The PDK used here is IHP SG13G2 with a modified .lib file: the timing, capacitance and power values were changed, while the .lef, .gds and wire RC files are unchanged. All results below are for the modified .lib, and differ from what the original PDK gives.

$ cat src/rtl/lzc_normalizer_pipe.sv
// Two-stage leading-zero / leading-one counter with left-normalisation.
// Stage 1 registers the operand, its count and the zero flag.
// Stage 2 registers the count and the normalised mantissa.
// Handshake: valid/ready with a single global stall. Both stages hold
// whenever stage 2 has a result that downstream has not taken.
module lzc_normalizer_pipe #(
    parameter int  in_width  = 32,
    localparam int cnt_width = $clog2(2**$clog2(in_width) + 1)
) (
    input  logic                 clk,
    input  logic                 rst,
    input  logic                 in_valid,
    output logic                 in_ready,
    input  logic [in_width-1:0]  Di,
    input  logic                 mode,
    output logic                 out_valid,
    input  logic                 out_ready,
    output logic [cnt_width-1:0] Do,
    output logic [in_width-1:0]  Dnorm,
    output logic                 zero
);

    logic                 advance;
    logic [in_width-1:0]  op;
    logic [cnt_width-1:0] cnt;

    logic                 s1_valid;
    logic [in_width-1:0]  s1_data;
    logic [cnt_width-1:0] s1_cnt;
    logic                 s1_zero;

    // An empty stage 2 always advances, so bubbles collapse even when
    // downstream is not ready.
    assign advance  = ~(out_valid & ~out_ready);
    assign in_ready = advance;

    // Leading-ones mode is counted as leading zeros of the inverted operand.
    assign op = mode ? ~Di : Di;

    // Priority scan: the highest set bit wins. With no set bit the count
    // saturates at in_width, as if the operand were padded below with 1s.
    always_comb begin
        cnt = cnt_width'(in_width);
        for (int i = 0; i < in_width; i++) begin
            if (op[i]) begin
                cnt = cnt_width'(in_width - 1 - i);
            end
        end
    end

    // Stage 1: capture the original operand (not op) plus count and zero flag.
    always_ff @(posedge clk) begin
        if (rst) begin
            s1_valid <= 1'b0;
            s1_data  <= '0;
            s1_cnt   <= '0;
            s1_zero  <= 1'b0;
        end else if (advance) begin
            s1_valid <= in_valid;
            if (in_valid) begin
                s1_data <= Di;
                s1_cnt  <= cnt;
                s1_zero <= (cnt == cnt_width'(in_width));
            end
        end
    end

    // Stage 2: normalise. A zero operand yields zero in both modes.
    always_ff @(posedge clk) begin
        if (rst) begin
            out_valid <= 1'b0;
            Do        <= '0;
            Dnorm     <= '0;
            zero      <= 1'b0;
        end else if (advance) begin
            out_valid <= s1_valid;
            if (s1_valid) begin
                Do    <= s1_cnt;
                Dnorm <= s1_zero ? '0 : (s1_data << s1_cnt);
                zero  <= s1_zero;
            end
        end
    end

endmodule

$ cat config.mk
export PLATFORM = ihp-sg13g2
export DESIGN_NAME = lzc_normalizer_pipe
export DESIGN_NICKNAME = d
export VERILOG_FILES = /design/src/rtl/lzc_normalizer_pipe.sv
export SDC_FILE = /design/constraint.sdc
export NUM_CORES = 1
export LEC_CHECK = 0
export CAP_MARGIN = 40
export CORE_MARGIN = 24
export CORE_UTILIZATION = 44
export DETAILED_ROUTE_END_ITERATION = 8
export DONT_BUFFER_PORTS = 1
export LIB_FILES = /design/modified/sg13g2_stdcell_typ_1p20V_25C.lib
export PLACE_DENSITY = 0.6
export SLEW_MARGIN = 20
export SYNTH_ARGS = -nofsm -noshare
export SYNTH_HDL_FRONTEND = slang
export SYNTH_SLANG_ARGS = --single-unit
$ cat constraint.sdc
create_clock -name clk -period 2.9 [get_ports clk]
set_clock_uncertainty 0.2 [all_clocks]
set_input_delay 0.435 -clock clk [delete_from_list [all_inputs] [get_ports clk]]
set_output_delay 0.435 -clock clk [all_outputs]
set_load 0.05 [all_outputs]
$ cat ihp-sg13g2_excerpts/config.mk
# Excerpt of ihp-sg13g2/config.mk
# The design's config.mk overrides what is set with ?=.
export DONT_USE_CELLS += \
sg13g2_lgcp_1 \
sg13g2_sighold \
sg13g2_slgcp_1 \
sg13g2_dfrbp_2
export IO_PLACER_V ?= Metal2
export IO_PLACER_H ?= Metal3
export CORE_MARGIN ?= 17.5
export PLACE_DENSITY ?= 0.65
export MIN_ROUTING_LAYER    ?= Metal2
export MAX_ROUTING_LAYER    ?= Metal5
$ cat ihp-sg13g2_excerpts/tech.lef
# Excerpt of ihp-sg13g2/lef/sg13g2_tech.lef
LAYER Metal2
  TYPE ROUTING ;
  DIRECTION VERTICAL ;
  PITCH 0.48 ;
  WIDTH 0.20 ;
END Metal2
LAYER Metal3
  TYPE ROUTING ;
  DIRECTION HORIZONTAL ;
  PITCH 0.42 ;
  WIDTH 0.20 ;
END Metal3
LAYER Metal4
  TYPE ROUTING ;
  DIRECTION VERTICAL ;
  PITCH 0.48 ;
  WIDTH 0.20 ;
END Metal4
LAYER Metal5
  TYPE ROUTING ;
  DIRECTION HORIZONTAL ;
  PITCH 0.42 ;
  WIDTH 0.20 ;
END Metal5
# Excerpt of ihp-sg13g2/lef/sg13g2_stdcell.lef
SITE CoreSite
  CLASS CORE ;
  SIZE 0.48 BY 3.78 ;
END CoreSite
$ cat ihp-sg13g2_excerpts/setRC.tcl
# Excerpt of ihp-sg13g2/setRC.tcl
# kohm/um and pF/um, for estimates until the routed wires are extracted.
set_layer_rc -layer Metal2 -resistance 2.53519E-03 -capacitance 1.69121E-04
set_layer_rc -layer Metal3 -resistance 1.54329E-03 -capacitance 1.82832E-04
set_layer_rc -layer Metal4 -resistance 6.31424E-04 -capacitance 1.66454E-04
set_layer_rc -layer Metal5 -resistance 6.84051E-04 -capacitance 8.57431E-05
set_wire_rc -signal -resistance 2.07259E-03 -capacitance 1.73072E-04
set_wire_rc -clock -resistance 2.48603E-03 -capacitance 1.44812E-04
$ cat ihp-sg13g2_excerpts/modified/cells.lib
/* modified .lib: these are not the original PDK's values */
/* An excerpt, not the whole library; the values are the modified ones that the flow read. Cells:
   for some kinds of gate, the type with the most total area after synthesis of the first run. Some
   cells of the worst setup path after synthesis of the first run are included. Some of that path's
   arcs have their delay table, with only the index points near the path's slews and loads. Of an
   arc's conditions, only those that set its delay on the path are kept. The other tables are
   samples, cut to their first index points. Other cells, attributes and tables are omitted. */
/* /design/modified/sg13g2_stdcell_typ_1p20V_25C.lib (modified) */
library (sg13g2_stdcell_typ_1p20V_25C) {
  delay_model : table_lookup;
  capacitive_load_unit (1,pf);
  leakage_power_unit : "1pW";
  time_unit : "1ns";
  voltage_unit : "1V";
  nom_voltage : 1.2;
  power_lut_template (POWER_7x7ds1) {
    variable_1 : input_transition_time;
    variable_2 : total_output_net_capacitance;
  }
  lu_table_template (TIMING_DELAY_7x7ds1) {
    variable_1 : input_net_transition;
    variable_2 : total_output_net_capacitance;
  }
  power_lut_template (passive_POWER_7x1ds1) {
    variable_1 : input_transition_time;
  }
  cell (sg13g2_a21oi_1) {
    area : 9.072;
    cell_leakage_power : 43.5013;
    pin (Y) {
      direction : "output";
      function : "!((A1*A2)+B1)";
      timing () {
        related_pin : "B1";
        timing_sense : negative_unate;
        timing_type : combinational;
        when : "(A1 * !A2)";
        cell_rise (TIMING_DELAY_7x7ds1) {
          index_1 ("0.0186, 0.0966");
          index_2 ("0.001, 0.0234");
          values ( \
            "0.035844, 0.144084", \
            "0.0578941, 0.172626" \
          );
        }
      }
    }
    pin (A1) {
      direction : "input";
      capacitance : 0.00367698;
    }
    pin (A2) {
      direction : "input";
      capacitance : 0.00372038;
    }
    pin (B1) {
      direction : "input";
      capacitance : 0.00351151;
    }
  }
  cell (sg13g2_and2_1) {
    area : 9.072;
    cell_leakage_power : 81.1899;
    pin (X) {
      direction : "output";
      function : "(A*B)";
      timing () {
        related_pin : "B";
        timing_sense : positive_unate;
        timing_type : combinational;
        cell_rise (TIMING_DELAY_7x7ds1) {
          index_1 ("0.0186, 0.0966, 0.174");
          index_2 ("0.001, 0.0234");
          values ( \
            "0.0765336, 0.150884", \
            "0.109925, 0.185127", \
            "0.132689, 0.209185" \
          );
        }
      }
    }
    pin (A) {
      direction : "input";
      capacitance : 0.00254256;
    }
    pin (B) {
      direction : "input";
      capacitance : 0.00253612;
    }
  }
  cell (sg13g2_buf_1) {
    area : 7.2576;
    cell_leakage_power : 57.3648;
    pin (X) {
      direction : "output";
      function : "A";
      timing () {
        related_pin : "A";
        timing_sense : positive_unate;
        timing_type : combinational;
        cell_rise (TIMING_DELAY_7x7ds1) {
          index_1 ("0.0186, 0.0966");
          index_2 ("0.001, 0.0234, 0.039, 0.0648");
          values ( \
            "0.055168, 0.128, 0.176369, 0.256209", \
            "0.0921015, 0.165643, 0.214091, 0.293806" \
          );
        }
      }
    }
    pin (A) {
      direction : "input";
      capacitance : 0.00228602;
    }
  }
  cell (sg13g2_buf_2) {
    area : 9.072;
    pin (X) {
      direction : "output";
      function : "A";
      timing () {
        related_pin : "A";
        timing_sense : positive_unate;
        timing_type : combinational;
        cell_rise (TIMING_DELAY_7x7ds1) {
          index_1 ("0.0186, 0.0966");
          index_2 ("0.001, 0.0468, 0.078");
          values ( \
            "0.0622358, 0.140084, 0.188663", \
            "0.103794, 0.182843, 0.231368" \
          );
        }
      }
    }
    pin (A) {
      direction : "input";
      capacitance : 0.00264545;
    }
  }
  cell (sg13g2_dfrbpq_1) {
    area : 48.9888;
    cell_leakage_power : 280.784;
    pin (Q) {
      direction : "output";
      function : "IQ";
      timing () {
        related_pin : "CLK";
        timing_sense : non_unate;
        timing_type : rising_edge;
        cell_rise (TIMING_DELAY_7x7ds1) {
          index_1 ("0.0186, 0.0966, 0.174");
          index_2 ("0.001, 0.0234");
          values ( \
            "0.156312, 0.221556", \
            "0.193883, 0.259702", \
            "0.219552, 0.28525" \
          );
        }
      }
    }
    pin (CLK) {
      direction : "input";
      capacitance : 0.0034898;
      internal_power () {
        rise_power (passive_POWER_7x1ds1) {
          index_1 ("0.0186, 0.0966, 0.174");
          values ( \
            "0.00817463, 0.00788877, 0.00790831" \
          );
        }
      }
    }
    pin (D) {
      direction : "input";
      capacitance : 0.00178872;
    }
    pin (RESET_B) {
      direction : "input";
      capacitance : 0.00640919;
    }
    ff (IQ,IQN) {
      clear : "RESET_B'";
      clocked_on : "CLK";
      next_state : "D";
    }
  }
  cell (sg13g2_inv_1) {
    area : 5.4432;
    cell_leakage_power : 32.1316;
    pin (Y) {
      direction : "output";
      function : "!(A)";
      timing () {
        related_pin : "A";
        timing_sense : negative_unate;
        timing_type : combinational;
        cell_rise (TIMING_DELAY_7x7ds1) {
          index_1 ("0.0186, 0.0966");
          index_2 ("0.001, 0.0234");
          values ( \
            "0.0156292, 0.0645216", \
            "0.0302734, 0.096808" \
          );
        }
      }
    }
    pin (A) {
      direction : "input";
      capacitance : 0.00286745;
    }
  }
  cell (sg13g2_mux4_1) {
    area : 38.1024;
    cell_leakage_power : 167.391;
    pin (X) {
      direction : "output";
      function : "(A0*(!S0*!S1))+(A1*(S0*!S1))+(A2*(!S0*S1))+(A3*(S0*S1))";
      timing () {
        related_pin : "A0";
        timing_sense : positive_unate;
        timing_type : combinational;
        cell_rise (TIMING_DELAY_7x7ds1) {
          index_1 ("0.0186, 0.0966, 0.174");
          index_2 ("0.001, 0.0234");
          values ( \
            "0.181491, 0.286671", \
            "0.224989, 0.330347", \
            "0.261364, 0.367974" \
          );
        }
      }
      internal_power () {
        related_pin : "S1";
        rise_power (POWER_7x7ds1) {
          index_1 ("0.0186, 0.0966, 0.174");
          index_2 ("0.001, 0.0234");
          values ( \
            "0.00527989, 0.00549233", \
            "0.00548821, 0.00574551", \
            "0.00568129, 0.0058759" \
          );
        }
      }
    }
    pin (A0) {
      direction : "input";
      capacitance : 0.00350582;
    }
    pin (A1) {
      direction : "input";
      capacitance : 0.00347727;
    }
    pin (A2) {
      direction : "input";
      capacitance : 0.00350412;
    }
    pin (A3) {
      direction : "input";
      capacitance : 0.00358194;
    }
    pin (S0) {
      direction : "input";
      capacitance : 0.0103935;
    }
    pin (S1) {
      direction : "input";
      capacitance : 0.00632274;
    }
  }
  cell (sg13g2_nand2_1) {
    area : 7.2576;
    cell_leakage_power : 35.7481;
    pin (Y) {
      direction : "output";
      function : "!(A*B)";
      internal_power () {
        related_pin : "B";
        rise_power (POWER_7x7ds1) {
          index_1 ("0.0186, 0.0966, 0.174");
          index_2 ("0.001, 0.0234");
          values ( \
            "0.00187979, 0.00202197", \
            "0.00173278, 0.00189078", \
            "0.00184489, 0.00183136" \
          );
        }
      }
    }
    pin (A) {
      direction : "input";
      capacitance : 0.00297251;
    }
    pin (B) {
      direction : "input";
      capacitance : 0.00306746;
    }
  }
  cell (sg13g2_nand2b_1) {
    area : 9.072;
    pin (Y) {
      direction : "output";
      function : "!(!A_N*B)";
      timing () {
        related_pin : "A_N";
        timing_sense : positive_unate;
        timing_type : combinational;
        cell_rise (TIMING_DELAY_7x7ds1) {
          index_1 ("0.0186, 0.0966");
          index_2 ("0.001, 0.0234, 0.039");
          values ( \
            "0.056778, 0.128144, 0.175582", \
            "0.0931308, 0.165119, 0.21276" \
          );
        }
      }
    }
    pin (A_N) {
      direction : "input";
      capacitance : 0.00230945;
    }
    pin (B) {
      direction : "input";
      capacitance : 0.00311613;
    }
  }
  cell (sg13g2_nor2_1) {
    area : 7.2576;
    cell_leakage_power : 55.5587;
    pin (Y) {
      direction : "output";
      function : "!(A+B)";
      timing () {
        related_pin : "A";
        timing_sense : negative_unate;
        timing_type : combinational;
        cell_rise (TIMING_DELAY_7x7ds1) {
          index_1 ("0.0186, 0.0966");
          index_2 ("0.001, 0.0234");
          values ( \
            "0.04027, 0.166", \
            "0.0629862, 0.195878" \
          );
        }
      }
    }
    pin (A) {
      direction : "input";
      capacitance : 0.00325353;
    }
    pin (B) {
      direction : "input";
      capacitance : 0.00312339;
    }
  }
  cell (sg13g2_o21ai_1) {
    area : 9.072;
    cell_leakage_power : 68.3856;
    pin (Y) {
      direction : "output";
      function : "!((A1+A2)*B1)";
      timing () {
        related_pin : "A2";
        timing_sense : negative_unate;
        timing_type : combinational;
        cell_fall (TIMING_DELAY_7x7ds1) {
          index_1 ("0.174, 0.3294, 0.6408");
          index_2 ("0.001, 0.0234");
          values ( \
            "0.060217, 0.158122", \
            "0.0722414, 0.195367", \
            "0.084724, 0.251545" \
          );
        }
      }
    }
    pin (A1) {
      direction : "input";
      capacitance : 0.00438302;
    }
    pin (A2) {
      direction : "input";
      capacitance : 0.00434278;
    }
    pin (B1) {
      direction : "input";
      capacitance : 0.00417252;
    }
  }
  cell (sg13g2_or2_1) {
    area : 9.072;
    cell_leakage_power : 86.1713;
    pin (X) {
      direction : "output";
      function : "(A+B)";
      timing () {
        related_pin : "A";
        timing_sense : positive_unate;
        timing_type : combinational;
        cell_rise (TIMING_DELAY_7x7ds1) {
          index_1 ("0.0186, 0.0966, 0.174");
          index_2 ("0.001, 0.0234, 0.039");
          values ( \
            "0.052421, 0.113777, 0.15417", \
            "0.0869833, 0.148826, 0.189268", \
            "0.109272, 0.171924, 0.212327" \
          );
        }
      }
    }
    pin (A) {
      direction : "input";
      capacitance : 0.00325875;
    }
    pin (B) {
      direction : "input";
      capacitance : 0.0030322;
    }
  }
  cell (sg13g2_tiehi) {
    area : 7.2576;
    cell_leakage_power : 38.9043;
    pin (L_HI) {
      direction : "output";
      function : "1";
    }
  }
  cell (sg13g2_xnor2_1) {
    area : 14.5152;
    cell_leakage_power : 142.18;
    pin (Y) {
      direction : "output";
      function : "!(A^B)";
      timing () {
        related_pin : "A";
        timing_sense : non_unate;
        timing_type : combinational;
        cell_rise (TIMING_DELAY_7x7ds1) {
          index_1 ("0.0186, 0.0966, 0.174");
          index_2 ("0.001, 0.0234");
          values ( \
            "0.0658193, 0.225562", \
            "0.0991447, 0.264485", \
            "0.119847, 0.298104" \
          );
        }
      }
    }
    pin (A) {
      direction : "input";
      capacitance : 0.00646506;
    }
    pin (B) {
      direction : "input";
      capacitance : 0.00585156;
    }
  }
}
(results with the modified .lib)
# Use of the excerpt's cells after synthesis of the first run
# synth_cell_usage
cell_type	n	total_area_um2
dfrbpq_1	78	3821.1
mux4_1	24	914.5
nand2_1	106	769.3
a21oi_1	79	716.7
buf_1	63	457.2
o21ai_1	43	390.1
nor2_1	53	384.7
and2_1	25	226.8
nand2b_1	15	136.1
buf_2	11	99.8
or2_1	9	81.6
inv_1	11	59.9
xnor2_1	2	29.0
tiehi	1	7.3
types not in the excerpt (22)	176	2460.7
total	696	10554.7

# Cell delays on the worst setup path before layout of the first run
# OpenSTA, ideal clock, no wires.
# synth_path_start
kind	input to register
port_arrival_ns	0.4350
# synth_arcs
cell_type	pins	edge_in_out	in_slew_ns	fanout	load_cap_pF	cell_delay_ns
nand2b_1	A_N to Y	rise to rise	0.0000	1	0.0027	0.0535
buf_2	A to X	rise to rise	0.0588	7	0.0684	0.1958
and2_1	B to X	rise to rise	0.1642	1	0.0023	0.1343
buf_1	A to X	rise to rise	0.0296	3	0.0079	0.0829
buf_2	A to X	rise to rise	0.0473	10	0.0363	0.1379
buf_1	A to X	rise to rise	0.0934	10	0.0430	0.2250
o21ai_1	A2 to Y	rise to fall	0.2032	1	0.0034	0.0736
a21oi_1	B1 to Y	fall to rise	0.0518	1	0.0018	0.0491
# synth_capture
arrival_time_ns	1.3871
required_time_ns	2.5777
setup_slack_ns	1.1907

(results with the modified .lib)
==> insert_results.sql, run 1 <==
INSERT INTO impl_metrics (metric_group, metric, value, unit) VALUES
('run_status', 'run_status', 'finished, violations left', ''),
('synth', 'synthesis.area', '10600', 'um2'),
('global_routing', 'all_layer_gr_usage', '7.52', '%'),
('cts', 'clock_tree_from_tritoncts', 'done', ''),
('critical_path', 'required', '2.93', 'ns'),
('detailed_routing', 'route.metal3.wl', '11.1', 'mm'),
('floorplanning', 'floorplan.die.height', '203', 'um'),
('detailed_routing', 'detail_route.first_pass.iterations', '5', ''),
('pwr', 'seq_power_share', '48.0', '%'),
('floorplanning', 'floorplan.die_area', '41200', 'um2'),
('pwr', 'intPower', '1860', 'uW'),
('floorplanning', 'core', '23400', 'um2'),
('timing', 'slew_headroom', '81.7', '%'),
('synth', 'yosys.cell_types.count', '36', ''),
('timing', 'max_fanout_violation_count', '1', ''),
('detailed_routing', 'drtAntennaViolNets', '0', ''),
('layout', 'layout.cells.non_filler', '782', ''),
('worst_hold_path', 'hp-class', 'in -> reg', ''),
('critical_path', 'path_max_fanout', '7', ''),
('timing', 'finalMaxSlewViolations', '0', ''),
('placed_design', 'dpl.hpwl', '18.3', 'mm'),
('synth', 'synth_area_per_cell', '15.2', 'um2'),
('cts', 'clock_sinks', '78', ''),
('critical_path', 'startpoint_type', 'register', ''),
('synth', 'synth-seq-cells', '78', ''),
('detailed_routing', 'post_dr_vias_cell', '6.63', ''),
('cts', 'cts_root_buf', 'buf_8', ''),
('pwr', 'pwr_cell_area', '210', 'nW/um2'),
('pwr', 'overall_power', '2480', 'uW'),
('layout', 'multi_input_area', '5800', 'um2'),
('timing', 'totalNegativeSetupSlack', '0', 'ns'),
('pwr', 'cellLeakagePower', '0.497', 'uW'),
('critical_path', 'timing.critical_path.buf_inv', '2', ''),
('timing', 'holdWs', '-0.0335', 'ns'),
('critical_path', 'critPathMaxStageDelay', '0.43', 'ns'),
('synth', 'ys_seq_area_share', '36.2', '%'),
('layout', 'nets', '819', ''),
('detailed_routing', 'routed_wirelength', '23.6', 'mm'),
('detailed_routing', 'detail_route.iter0.violations', '281', ''),
('layout', 'layout-drive-gt1-share', '5.24', '%'),
('critical_path', 'path_delay_family', 'multiplexers', ''),
('synth', 'synthFlopType', 'dfrbpq_1', ''),
('detailed_routing', 'routed_wire_length_on_metal4', '1.04', 'mm'),
('global_routing', 'vias_in_the_first_global_route', '5098', ''),
('global_routing', 'antenna_violations_before_repair', '0', ''),
('layout', 'final_common_cell', 'nand2_1', ''),
('layout', 'ff_latch_area', '3820', 'um2'),
('detailed_routing', 'avgRoutedWirePerCell', '30.2', 'um'),
('layout', 'antenna_cells_inserted', '0', ''),
('critical_path', 'worstSetupEndpointType', 'register', ''),
('timing', 'timing_worst_slew_pin_value', '0.458', 'ns'),
('placed_design', 'dp_cells', '732', ''),
('timing', 'report.final.hold_viol_count', '30', ''),
('detailed_routing', 'route.layer.metal2.wl', '11.5', 'mm'),
('pwr', 'power_share_of_the_combinational_group', '12.1', '%'),
('timing', 'rsz0062_at_grt', 'false', ''),
('timing', 'fin_crit_sh', '73.0', '%'),
('placed_design', 'placement.io_buffers', '0', ''),
('run_status', 'failing_checks', 'negative hold slack, max-fanout violations', ''),
('global_routing', 'largest_net_degree_at_the_start_of_global_routing', '42', ''),
('pwr', 'power.clock.fraction', '39.9', '%'),
('cts', 'clk_transition_reported_paths', '0.03', 'ns'),
('timing', 'period_needed', '2.12', 'ns'),
('critical_path', 'path_cells', 'buf_1, buf_1, mux4_1, mux2_2, a221oi_1, nor2_1', ''),
('floorplanning', 'rows', '40', ''),
('cts', 'cts.htree.levels', '4', ''),
('layout', 'layout.cells.most_common_list', '106 x nand2_1, 79 x a21oi_1, 78 x dfrbpq_1, 78 x tiehi, 53 x nor2_1', ''),
('cts', 'numCtsBuffers', '17', ''),
('layout', 'fill_cells', '1369', ''),
('critical_path', 'data_arrival_critical_path', '2.14', 'ns'),
('cts', 'clk_latency', '0.34', 'ns');
## routing by layer
metal	track usage [%]	vias up	share of wire [%]
Metal1	-	2630	-
Metal2	18.1	2400	49
Metal3	12.3	154	47
Metal4	0.276	0	4.4
Metal5	0	-	0
## cells by family after synthesis
kind of cell              share of synthesized area, %
and+or+nand+nor                                   21.6
buffers and inverters                             8.84
muxes                                             16.5
DFF                                               36.2
xor gates and xnor gates                         0.275
AOI/OAI and AO/OA                                 16.5
other                                           0.0688
## repair_timing
| item | in CTS | in global routing |
|---|---|---|
| resized for setup | 0 | 0 |
| endpoints found under the hold margin | 32 | 7 |
| hold buffers | 21 | 7 |
## power groups by stage
stage	Clock (uW)	Combinational, uW	Sequential (uW)
6_report	991	300	1190
4_1_cts	1010	292	1200
3_3_place_gp	0	267	1210
3_5_place_dp	0	272	1210
5_1_grt	1050	331	1200
2_1_floorplan	0	265	1180
## state kept, by name (all words and copies together) (netlist names)
register,flops
Dnorm,32
Do,6
out_valid,1
s1_data,32
s1_valid,1
s1_cnt,6
## synth_stat cells (3+ instances only)
cell      instances  area [um2]
nand2_1         106         769
a21oi_1          79         717
dfrbpq_1         78        3820
buf_1            63         457
nor2_1           53         385
o21ai_1          43         390
a22oi_1          39         423
mux2_1           28         508
and2_1           25         227
mux4_1           24         914
nor3_1           17         154
mux2_2           16         319
nand2b_1         15         136
nand3_1          15         136
a221oi_1         13         189
buf_2            11        99.8
inv_1            11        59.9
or2_1             9        81.6
nor2b_1           8        72.6
and3_1            5        63.5
buf_4             5        72.6
nor4_1            5        54.4
buf_16            4         181
nand3b_1          3        38.1
nand4_1           3        32.7
or3_1             3        38.1
## cell type report
type | count | area share (%)
Timing Repair Buffer | 75 | 6.76
Inverter | 13 | 0.629
Multi-Input combinational cell | 519 | 49.0
Clock buffer | 19 | 6.58
Sequential cell | 78 | 32.3
Tie cell | 78 | 4.78
## path summary, 6_finish.rpt
path | depth (start not counted) | start | end | slack (ns)
worst min-delay path | 1 | rst | s1_data[0] | -0.03
worst max-delay path | 6 | s1_cnt[0] | Dnorm[30] | 0.78
worst max register to register | 6 | s1_cnt[0] | Dnorm[30] | 0.78
worst min register to register | 2 | s1_valid | out_valid | 0.11
## worst reg2reg max path, stage by stage (launching register included)
cell      delay [ns]
dfrbpq_1        0.35
buf_1           0.30
buf_1           0.29
mux4_1          0.43
mux2_2          0.24
a221oi_1        0.14
nor2_1          0.07
## through the flow
step / worst slack, ns / cell area (um2) / utilization, %
floorplan: 1.19 / 11100 / -
global placement: 0.832 / 10600 / 45.3
detailed placement: 0.777 / 10600 / 45.3
CTS: 0.801 / 11700 / 50.1
global route: 0.687 / 11800 / 50.6
finish: 0.783 / 11800 / 50.6
Note: power is estimated with default switching activity, not from simulation.
==> inputs of run 2 (changes only) <==
ABC_AREA = 1   (was default)
PLACE_DENSITY = 0.62   (was 0.6)
clock period = 1.82 ns   (was 2.9 ns; I/O delays follow)
(results with the modified .lib)
==> run 2 against run 1 <==
The flow finishes with violations (max-fanout violations). Setup slack got worse by 0.71 ns. Critical endpoint is now Dnorm[19]. Combinational power increased to 2.6 times the previous value. Non-clock buffer count is 53 higher. Synthesized area down 11%. Final area fell by 1.6%. Hold slack better by 0.038 ns. Sequential share of layout area up 0.51 points. Power increased by 74%. First-iteration DRC count fell by 9.6%. Wire length decreased by 9.7%. Register-to-register slack worse by 0.62 ns.
==> insert_results.sql, run 2 <==
INSERT INTO impl_metrics (metric_group, metric, value, unit) VALUES
('run_status', 'run_status', 'finished, violations left', ''),
('run_status', 'failing_checks', 'max-fanout violations', ''),
('cts', 'cts.htree.levels', '4', ''),
('critical_path', 'worst_r2r_path_depth', '11', ''),
('floorplanning', 'initial_core_util', '44.9', '%'),
('worst_hold_path', 'hp-class', 'in -> reg', ''),
('synth', 'synth-seq-cells', '78', ''),
('layout', 'nets', '924', ''),
('global_routing', 'vias_in_the_first_global_route', '4993', ''),
('timing', 'max_fanout_violation_count', '1', ''),
('placed_design', 'preCtsSetupSlack', '-0.112', 'ns'),
('job', 'drv.max_cap_violation_count', '0', ''),
('cts', 'cts_root_buf', 'buf_8', ''),
('critical_path', 'data_arrival_critical_path', '1.77', 'ns'),
('detailed_routing', 'drcViolationCount', '0', ''),
('critical_path', 'worst_r2r_endpoint', 'Dnorm[23]', ''),
('timing', 'setup_ws', '0.0754', 'ns'),
('synth', 'synth.cells.most_frequent', '153 x a21oi_1, 116 x o21ai_1, 80 x inv_1, 78 x dfrbpq_1, 68 x nand2_1', ''),
('layout', 'layout.cells.most_common_list', '153 x a21oi_1, 116 x o21ai_1, 80 x inv_1', ''),
('global_routing', 'grt-ovfl-total', '0', ''),
('cts', 'cts_resized', '0', ''),
('detailed_routing', 'avgRoutedWirePerCell', '24.0', 'um'),
('global_routing', 'all_layer_gr_usage', '7.47', '%'),
('timing', 'finalSetupViolations', '0', ''),
('synth', 'synthesis.instances', '716', ''),
('pwr', 'cellLeakagePower', '0.409', 'uW'),
('pwr', 'peak_vdd_ir', '14.4', 'mV'),
('layout', 'final_common_cell', 'a21oi_1', ''),
('timing', 'maxClockFrequency', '0.573', 'GHz'),
('synth', 'synthFlopType', 'dfrbpq_1', ''),
('detailed_routing', 'num_vias', '5068', ''),
('floorplanning', 'floorplan.die.height', '194', 'um'),
('critical_path', 'launch_point_of_the_worst_reg_to_reg_path', 's1_cnt[0]', ''),
('placed_design', 'placement.io_buffers', '0', ''),
('timing', 'report.final.hold_viol_count', '0', ''),
('timing', 'fin_crit_sh', '95.9', '%'),
('synth', 'post-synth-top-area-fraction', '40.6', '%'),
('layout', 'antenna_cells_inserted', '0', ''),
('worst_hold_path', 'min_from', 'in_valid', ''),
('worst_hold_path', 'min_path_cells', '3', ''),
('cts', 'clock_sinks', '78', ''),
('layout', 'area_delta_synth_final', '23.7', '%'),
('placed_design', 'post_dp_cell_area', '10300', 'um2'),
('critical_path', 'path_max_fanout', '8', ''),
('cts', 'clk_latency', '0.34', 'ns'),
('layout', 'largest_registers', 'Dnorm x32, s1_data x32', ''),
('layout', 'layout.cells.non_filler', '887', ''),
('cts', 'clk_transition_reported_paths', '0.03', 'ns'),
('placed_design', 'gp_congestion', '0.504', ''),
('synth', 'synth.largest_area_cell', 'dfrbpq_1', ''),
('placed_design', 'dp_cells', '831', ''),
('layout', 'layout-drive-gt1-share', '4.51', '%'),
('pwr', 'overall_power', '4320', 'uW'),
('timing', 'holdWs', '0.00495', 'ns'),
('synth', 'synth.area.top_cells', 'dfrbpq_1 41%, a21oi_1 15%, o21ai_1 11%', ''),
('global_routing', 'largest_net_degree_at_the_start_of_global_routing', '28', ''),
('detailed_routing', 'post_dr_vias_cell', '5.71', ''),
('pwr', 'pwr_cell_area', '371', 'nW/um2'),
('critical_path', 'timing.reg2reg.setup_slack', '0.16', 'ns'),
('worst_hold_path', 'timing.hold.worst_endpoint', 's1_cnt[4]', ''),
('synth', 'synth_area_per_cell', '13.2', 'um2'),
('cts', 'post_cts_setup_buffers', '0', ''),
('cts', 'numCtsBuffers', '17', ''),
('synth', 'yosys.cell_types.count', '23', ''),
('detailed_routing', 'routed_wirelength', '21.3', 'mm'),
('detailed_routing', 'detail_route.iter0.violations', '254', ''),
('detailed_routing', 'drtAntennaViolNets', '0', ''),
('cts', 'cts_hold_repair.buffers', '34', ''),
('floorplanning', 'die_w', '194', 'um'),
('floorplanning', 'tapcell.inserted', '0', ''),
('synth', 'synth_most_common_cell', 'a21oi_1', ''),
('critical_path', 'worstSetupEndpointType', 'register', ''),
('timing', 'slew_headroom', '82.2', '%'),
('floorplanning', 'floorplan.die_area', '37800', 'um2'),
('floorplanning', 'rows', '38', ''),
('critical_path', 'startpoint_type', 'primary input', ''),
('critical_path', 'timing_worst_setup_path_type', 'in -> reg', ''),
('timing', 'timing_worst_slew_pin_value', '0.447', 'ns'),
('synth', 'synthesis.area', '9420', 'um2'),
('critical_path', 'required', '1.84', 'ns'),
('cts', 'clock_tree_from_tritoncts', 'done', ''),
('global_routing', 'grt_first_pass_wirelength', '31.9', 'mm'),
('floorplanning', 'top_level_ports', '78', ''),
('timing', 'finalMaxSlewViolations', '0', ''),
('cts', 'cts-root-to-sink-buffers', '2', ''),
('floorplanning', 'core', '21000', 'um2'),
('timing', 'rsz0062_at_grt', 'false', ''),
('placed_design', 'dpl.hpwl', '17.0', 'mm'),
('global_routing', 'antenna_violations_before_repair', '0', ''),
('synth', 'ys.warnings.count', '1', ''),
('layout', 'fin_area', '11700', 'um2'),
('detailed_routing', 'detail_route.first_pass.iterations', '4', ''),
('synth', 'ys_seq_area_share', '40.6', '%'),
('timing', 'period_needed', '1.74', 'ns');
[run 2: how the worst max path moves through the flow]
stage | slack (ns) | end | depth (start not counted) | startpoint
after floorplan | 0.004 | s1_cnt[0] | 20 | mode
after global placement | -0.08 | s1_cnt[0] | 20 | Di[0]
after detailed placement | -0.11 | s1_cnt[0] | 20 | Di[0]
after CTS | 0.06 | Dnorm[19] | 6 | rst
after global routing | 0.04 | Dnorm[19] | 7 | rst
final | 0.08 | Dnorm[19] | 7 | rst
[run 2: kinds of logic after synthesis]
| group | share of synthesized area [%] |
|---|---|
| flip-flops | 40.6 |
| multiplexers | 3.28 |
| AND/OR/NAND/NOR | 13.9 |
| buffers and inverters | 9.56 |
| XOR/XNOR | 4.62 |
| other | 0.0771 |
| AO/OA/AOI/OAI | 28.0 |
[run 2: metrics by stage]
step / utilization [%] / setup TNS (ns)
after floorplan: - / 0
final: 55.6 / 0
after detailed placement: 49.1 / -0.112
after global routing: 55.6 / 0
after global placement: 49.1 / -0.0794
after CTS: 55.5 / 0
[run 2: layout make-up]
cell class,count,area (um2)
sequential,78,3820
multi-input combinational,503,4690
fill,1201,9310
clock buffer,19,778
tie,78,566
timing repair buffer,128,1340
inverter,81,454
[run 2: routing by layer]
metal / wire length, um / GRT usage [%]
Metal2: 10900 / 18.3
Metal3: 9700 / 12.2
Metal4: 656 / 0.0480
Metal5: 22 / 0
[run 2: power breakdown]
| group | internal, uW | switching (uW) |
|---|---|---|
| Clock | 966 | 613 |
| Sequential | 1810 | 144 |
| Combinational | 292 | 493 |
[run 2: critical path, cell delays in order]
cell,delay [ns]
dlygate4sd3_1,0.50
buf_1,0.25
inv_1,0.17
buf_1,0.17
buf_1,0.25
o21ai_1,0.09
a21oi_1,0.06
==> inputs of run 3 (changes only) <==
--- a/constraint.sdc
+++ b/constraint.sdc
@@ -3,3 +3,3 @@
 set_input_delay 0.273 -clock clk [delete_from_list [all_inputs] [get_ports clk]]
 set_output_delay 0.273 -clock clk [all_outputs]
-set_load 0.05 [all_outputs]
+set_load 0.01 [all_outputs]
(results with the modified .lib)
==> run 3 against run 2 <==
The flow still finishes with violations (max-fanout violations). Sequential power down 4%. Via count rose by 0.39%. Power shrank 1.4%. Wire length is 0.46% higher. Global-route usage grew 0.24 points. Critical path type unchanged. Largest cell class unchanged. Highest routed layer is now Metal4.
==> insert_results.sql, run 3 (same netlist as run 2, synthesis figures left out) <==
INSERT INTO impl_metrics (metric_group, metric, value, unit) VALUES
('pwr', 'power.clock.fraction', '37.2', '%'),
('layout', 'antenna_cells_inserted', '0', ''),
('timing', 'fin_crit_sh', '94.1', '%'),
('run_status', 'run_status', 'finished, violations left', ''),
('pwr', 'p_switching', '1190', 'uW'),
('pwr', 'peak_vdd_ir', '10.3', 'mV'),
('floorplanning', 'core', '21000', 'um2'),
('layout', 'area_delta_synth_final', '23.7', '%'),
('floorplanning', 'tapcell.inserted', '0', ''),
('detailed_routing', 'num_vias', '5088', ''),
('cts', 'numCtsBuffers', '17', ''),
('pwr', 'sw_frac_of_total', '27.9', '%'),
('detailed_routing', 'drcViolationCount', '0', ''),
('pwr', 'intPower', '3070', 'uW'),
('floorplanning', 'top_level_ports', '78', ''),
('detailed_routing', 'route.layer.metal2.wl', '10.9', 'mm'),
('detailed_routing', 'routed_wirelength', '21.4', 'mm'),
('detailed_routing', 'drtAntennaViolNets', '0', ''),
('detailed_routing', 'detail_route.first_pass.iterations', '4', ''),
('worst_hold_path', 'hp-class', 'in -> reg', ''),
('timing', 'finalSetupViolations', '0', ''),
('cts', 'clock_tree_from_tritoncts', 'done', ''),
('placed_design', 'placement.io_buffers', '0', ''),
('global_routing', 'vias_in_the_first_global_route', '5076', ''),
('critical_path', 'worstSetupEndpointType', 'register', ''),
('job', 'drv.max_cap_violation_count', '0', ''),
('floorplanning', 'die_w', '194', 'um'),
('cts', 'clk_latency', '0.34', 'ns'),
('timing', 'maxClockFrequency', '0.584', 'GHz'),
('global_routing', 'antenna_violations_before_repair', '0', ''),
('timing', 'slew_headroom', '83.2', '%'),
('timing', 'report.final.hold_viol_count', '0', ''),
('timing', 'finalMaxSlewViolations', '0', ''),
('cts', 'cts_root_buf', 'buf_8', ''),
('pwr', 'power_share_of_the_combinational_group', '18.5', '%'),
('layout', 'layout-drive-gt1-share', '5.22', '%'),
('global_routing', 'grt-ovfl-total', '0', ''),
('pwr', 'cellLeakagePower', '0.413', 'uW'),
('detailed_routing', 'routed_wire_length_on_metal4', '775', 'um'),
('placed_design', 'gp_congestion', '0.505', ''),
('critical_path', 'critPathMaxStageDelay', '0.10', 'ns'),
('detailed_routing', 'detail_route.iter0.violations', '260', ''),
('floorplanning', 'rows', '38', ''),
('cts', 'clk_transition_reported_paths', '0.03', 'ns'),
('timing', 'max_fanout_violation_count', '1', ''),
('critical_path', 'path_max_fanout', '2', ''),
('detailed_routing', 'post_dr_vias_cell', '5.77', ''),
('cts', 'cts.htree.levels', '4', ''),
('floorplanning', 'initial_core_util', '44.9', '%'),
('pwr', 'pwr_cell_area', '366', 'nW/um2'),
('global_routing', 'largest_net_degree_at_the_start_of_global_routing', '28', ''),
('global_routing', 'grt_first_pass_wirelength', '33.0', 'mm'),
('pwr', 'overall_power', '4260', 'uW'),
('layout', 'nets', '919', ''),
('critical_path', 'data_arrival_critical_path', '1.73', 'ns'),
('floorplanning', 'floorplan.die.height', '194', 'um'),
('timing', 'rsz0062_at_grt', 'true', ''),
('detailed_routing', 'avgRoutedWirePerCell', '24.3', 'um'),
('cts', 'clock_sinks', '78', ''),
('layout', 'largest_registers', 'Dnorm x32, s1_data x32', ''),
('layout', 'final_common_cell', 'a21oi_1', ''),
('critical_path', 'path_cells', 'inv_1, nor2_1, nor2_1, o21ai_1, a21oi_1, o21ai_1, a21oi_1, o21ai_1, a21oi_1, o21ai_1, a21oi_1, o21ai_1, a21oi_1, o21ai_1, a21oi_1, o21ai_1, a21oi_1, o21ai_1, a21oi_1, nor2b_2', ''),
('critical_path', 'required', '1.84', 'ns'),
('layout', 'fin_util', '55.6', '%'),
('detailed_routing', 'route.metal3.wl', '9.75', 'mm'),
('critical_path', 'startpoint_type', 'primary input', ''),
('placed_design', 'dpl.hpwl', '17.0', 'mm'),
('layout', 'layout.cells.most_common_list', '153 x a21oi_1, 116 x o21ai_1, 80 x inv_1', ''),
('critical_path', 'timing_worst_setup_path_type', 'in -> reg', ''),
('timing', 'period_needed', '1.71', 'ns'),
('pwr', 'seq_power_share', '44.3', '%'),
('timing', 'timing_worst_slew_pin_value', '0.421', 'ns'),
('floorplanning', 'floorplan.die_area', '37800', 'um2'),
('cts', 'post_cts_setup_buffers', '0', ''),
('critical_path', 'cp_max_delay_cell', 'o21ai_1', ''),
('global_routing', 'all_layer_gr_usage', '7.71', '%'),
('cts', 'cts-root-to-sink-buffers', '2', ''),
('run_status', 'failing_checks', 'max-fanout violations', '');
-- run 3: through the flow --
stage / hold slack (ns) / TNS (ns) / setup slack (ns) / std cells / instance area, um2
2_1_floorplan: 0.0700 / 0 / 0.00409 / 793 / 9980
3_3_place_gp: 0.0785 / -0.0708 / -0.0708 / 826 / 10300
3_5_place_dp: 0.0841 / -0.110 / -0.110 / 826 / 10300
4_1_cts: 0.0160 / 0 / 0.0494 / 879 / 11600
5_1_grt: 0.0479 / -0.0232 / -0.0232 / 882 / 11600
6_report: 0.0304 / 0 / 0.107 / 882 / 11600
-- run 3: layer usage --
layer   part of all wire, %  up-vias  global-route usage (%)
Metal1                    -     2698                       -
Metal2                   51     2262                    18.8
Metal3                   46      128                    12.6
Metal4                  3.6        0                   0.168
Metal5                    0        -                       0
-- run 3: timing repair --
| action | CTS | global route |
|---|---|---|
| gates resized for setup | 0 | 4 |
| endpoints found under the hold margin | 55 | 0 |
| endpoints found under the setup margin | 0 | 14 |
| hold buffers | 34 | 0 |
-- run 3: final timing paths --
kind | slack, ns | startpoint | end | cells past startpoint
max reg2reg | 0.23 | s1_cnt[0] | Dnorm[26] | 11
min | 0.03 | Di[30] | s1_cnt[0] | 4
max | 0.11 | Di[0] | s1_cnt[0] | 20
min reg2reg | 0.10 | s1_valid | out_valid | 2
-- run 3: worst max-delay path: cells and delay by family --
| family | cells | cell delay (ns) |
|---|---|---|
| AND/OR/NAND/NOR | 3 | 0.18 |
| buffers and inverters | 1 | 0.02 |
| AO/OA/AOI/OAI | 16 | 1.26 |
-- run 3: power groups by stage --
| stage | logic (uW) | clock network (uW) | registers [uW] |
|---|---|---|---|
| after floorplan | 577 | 0 | 1880 |
| after global placement | 717 | 0 | 1910 |
| after detailed placement | 729 | 0 | 1910 |
| after CTS | 774 | 1620 | 1890 |
| after global routing | 877 | 1680 | 1900 |
| final | 788 | 1590 | 1890 |
-- run 3: layout make-up --
class	count	area, um2
Fill cell	1187	9320
Multi-Input combinational cell	503	4690
Sequential cell	78	3820
Timing Repair Buffer	123	1340
Clock buffer	19	778
Tie cell	78	566
Inverter	81	454
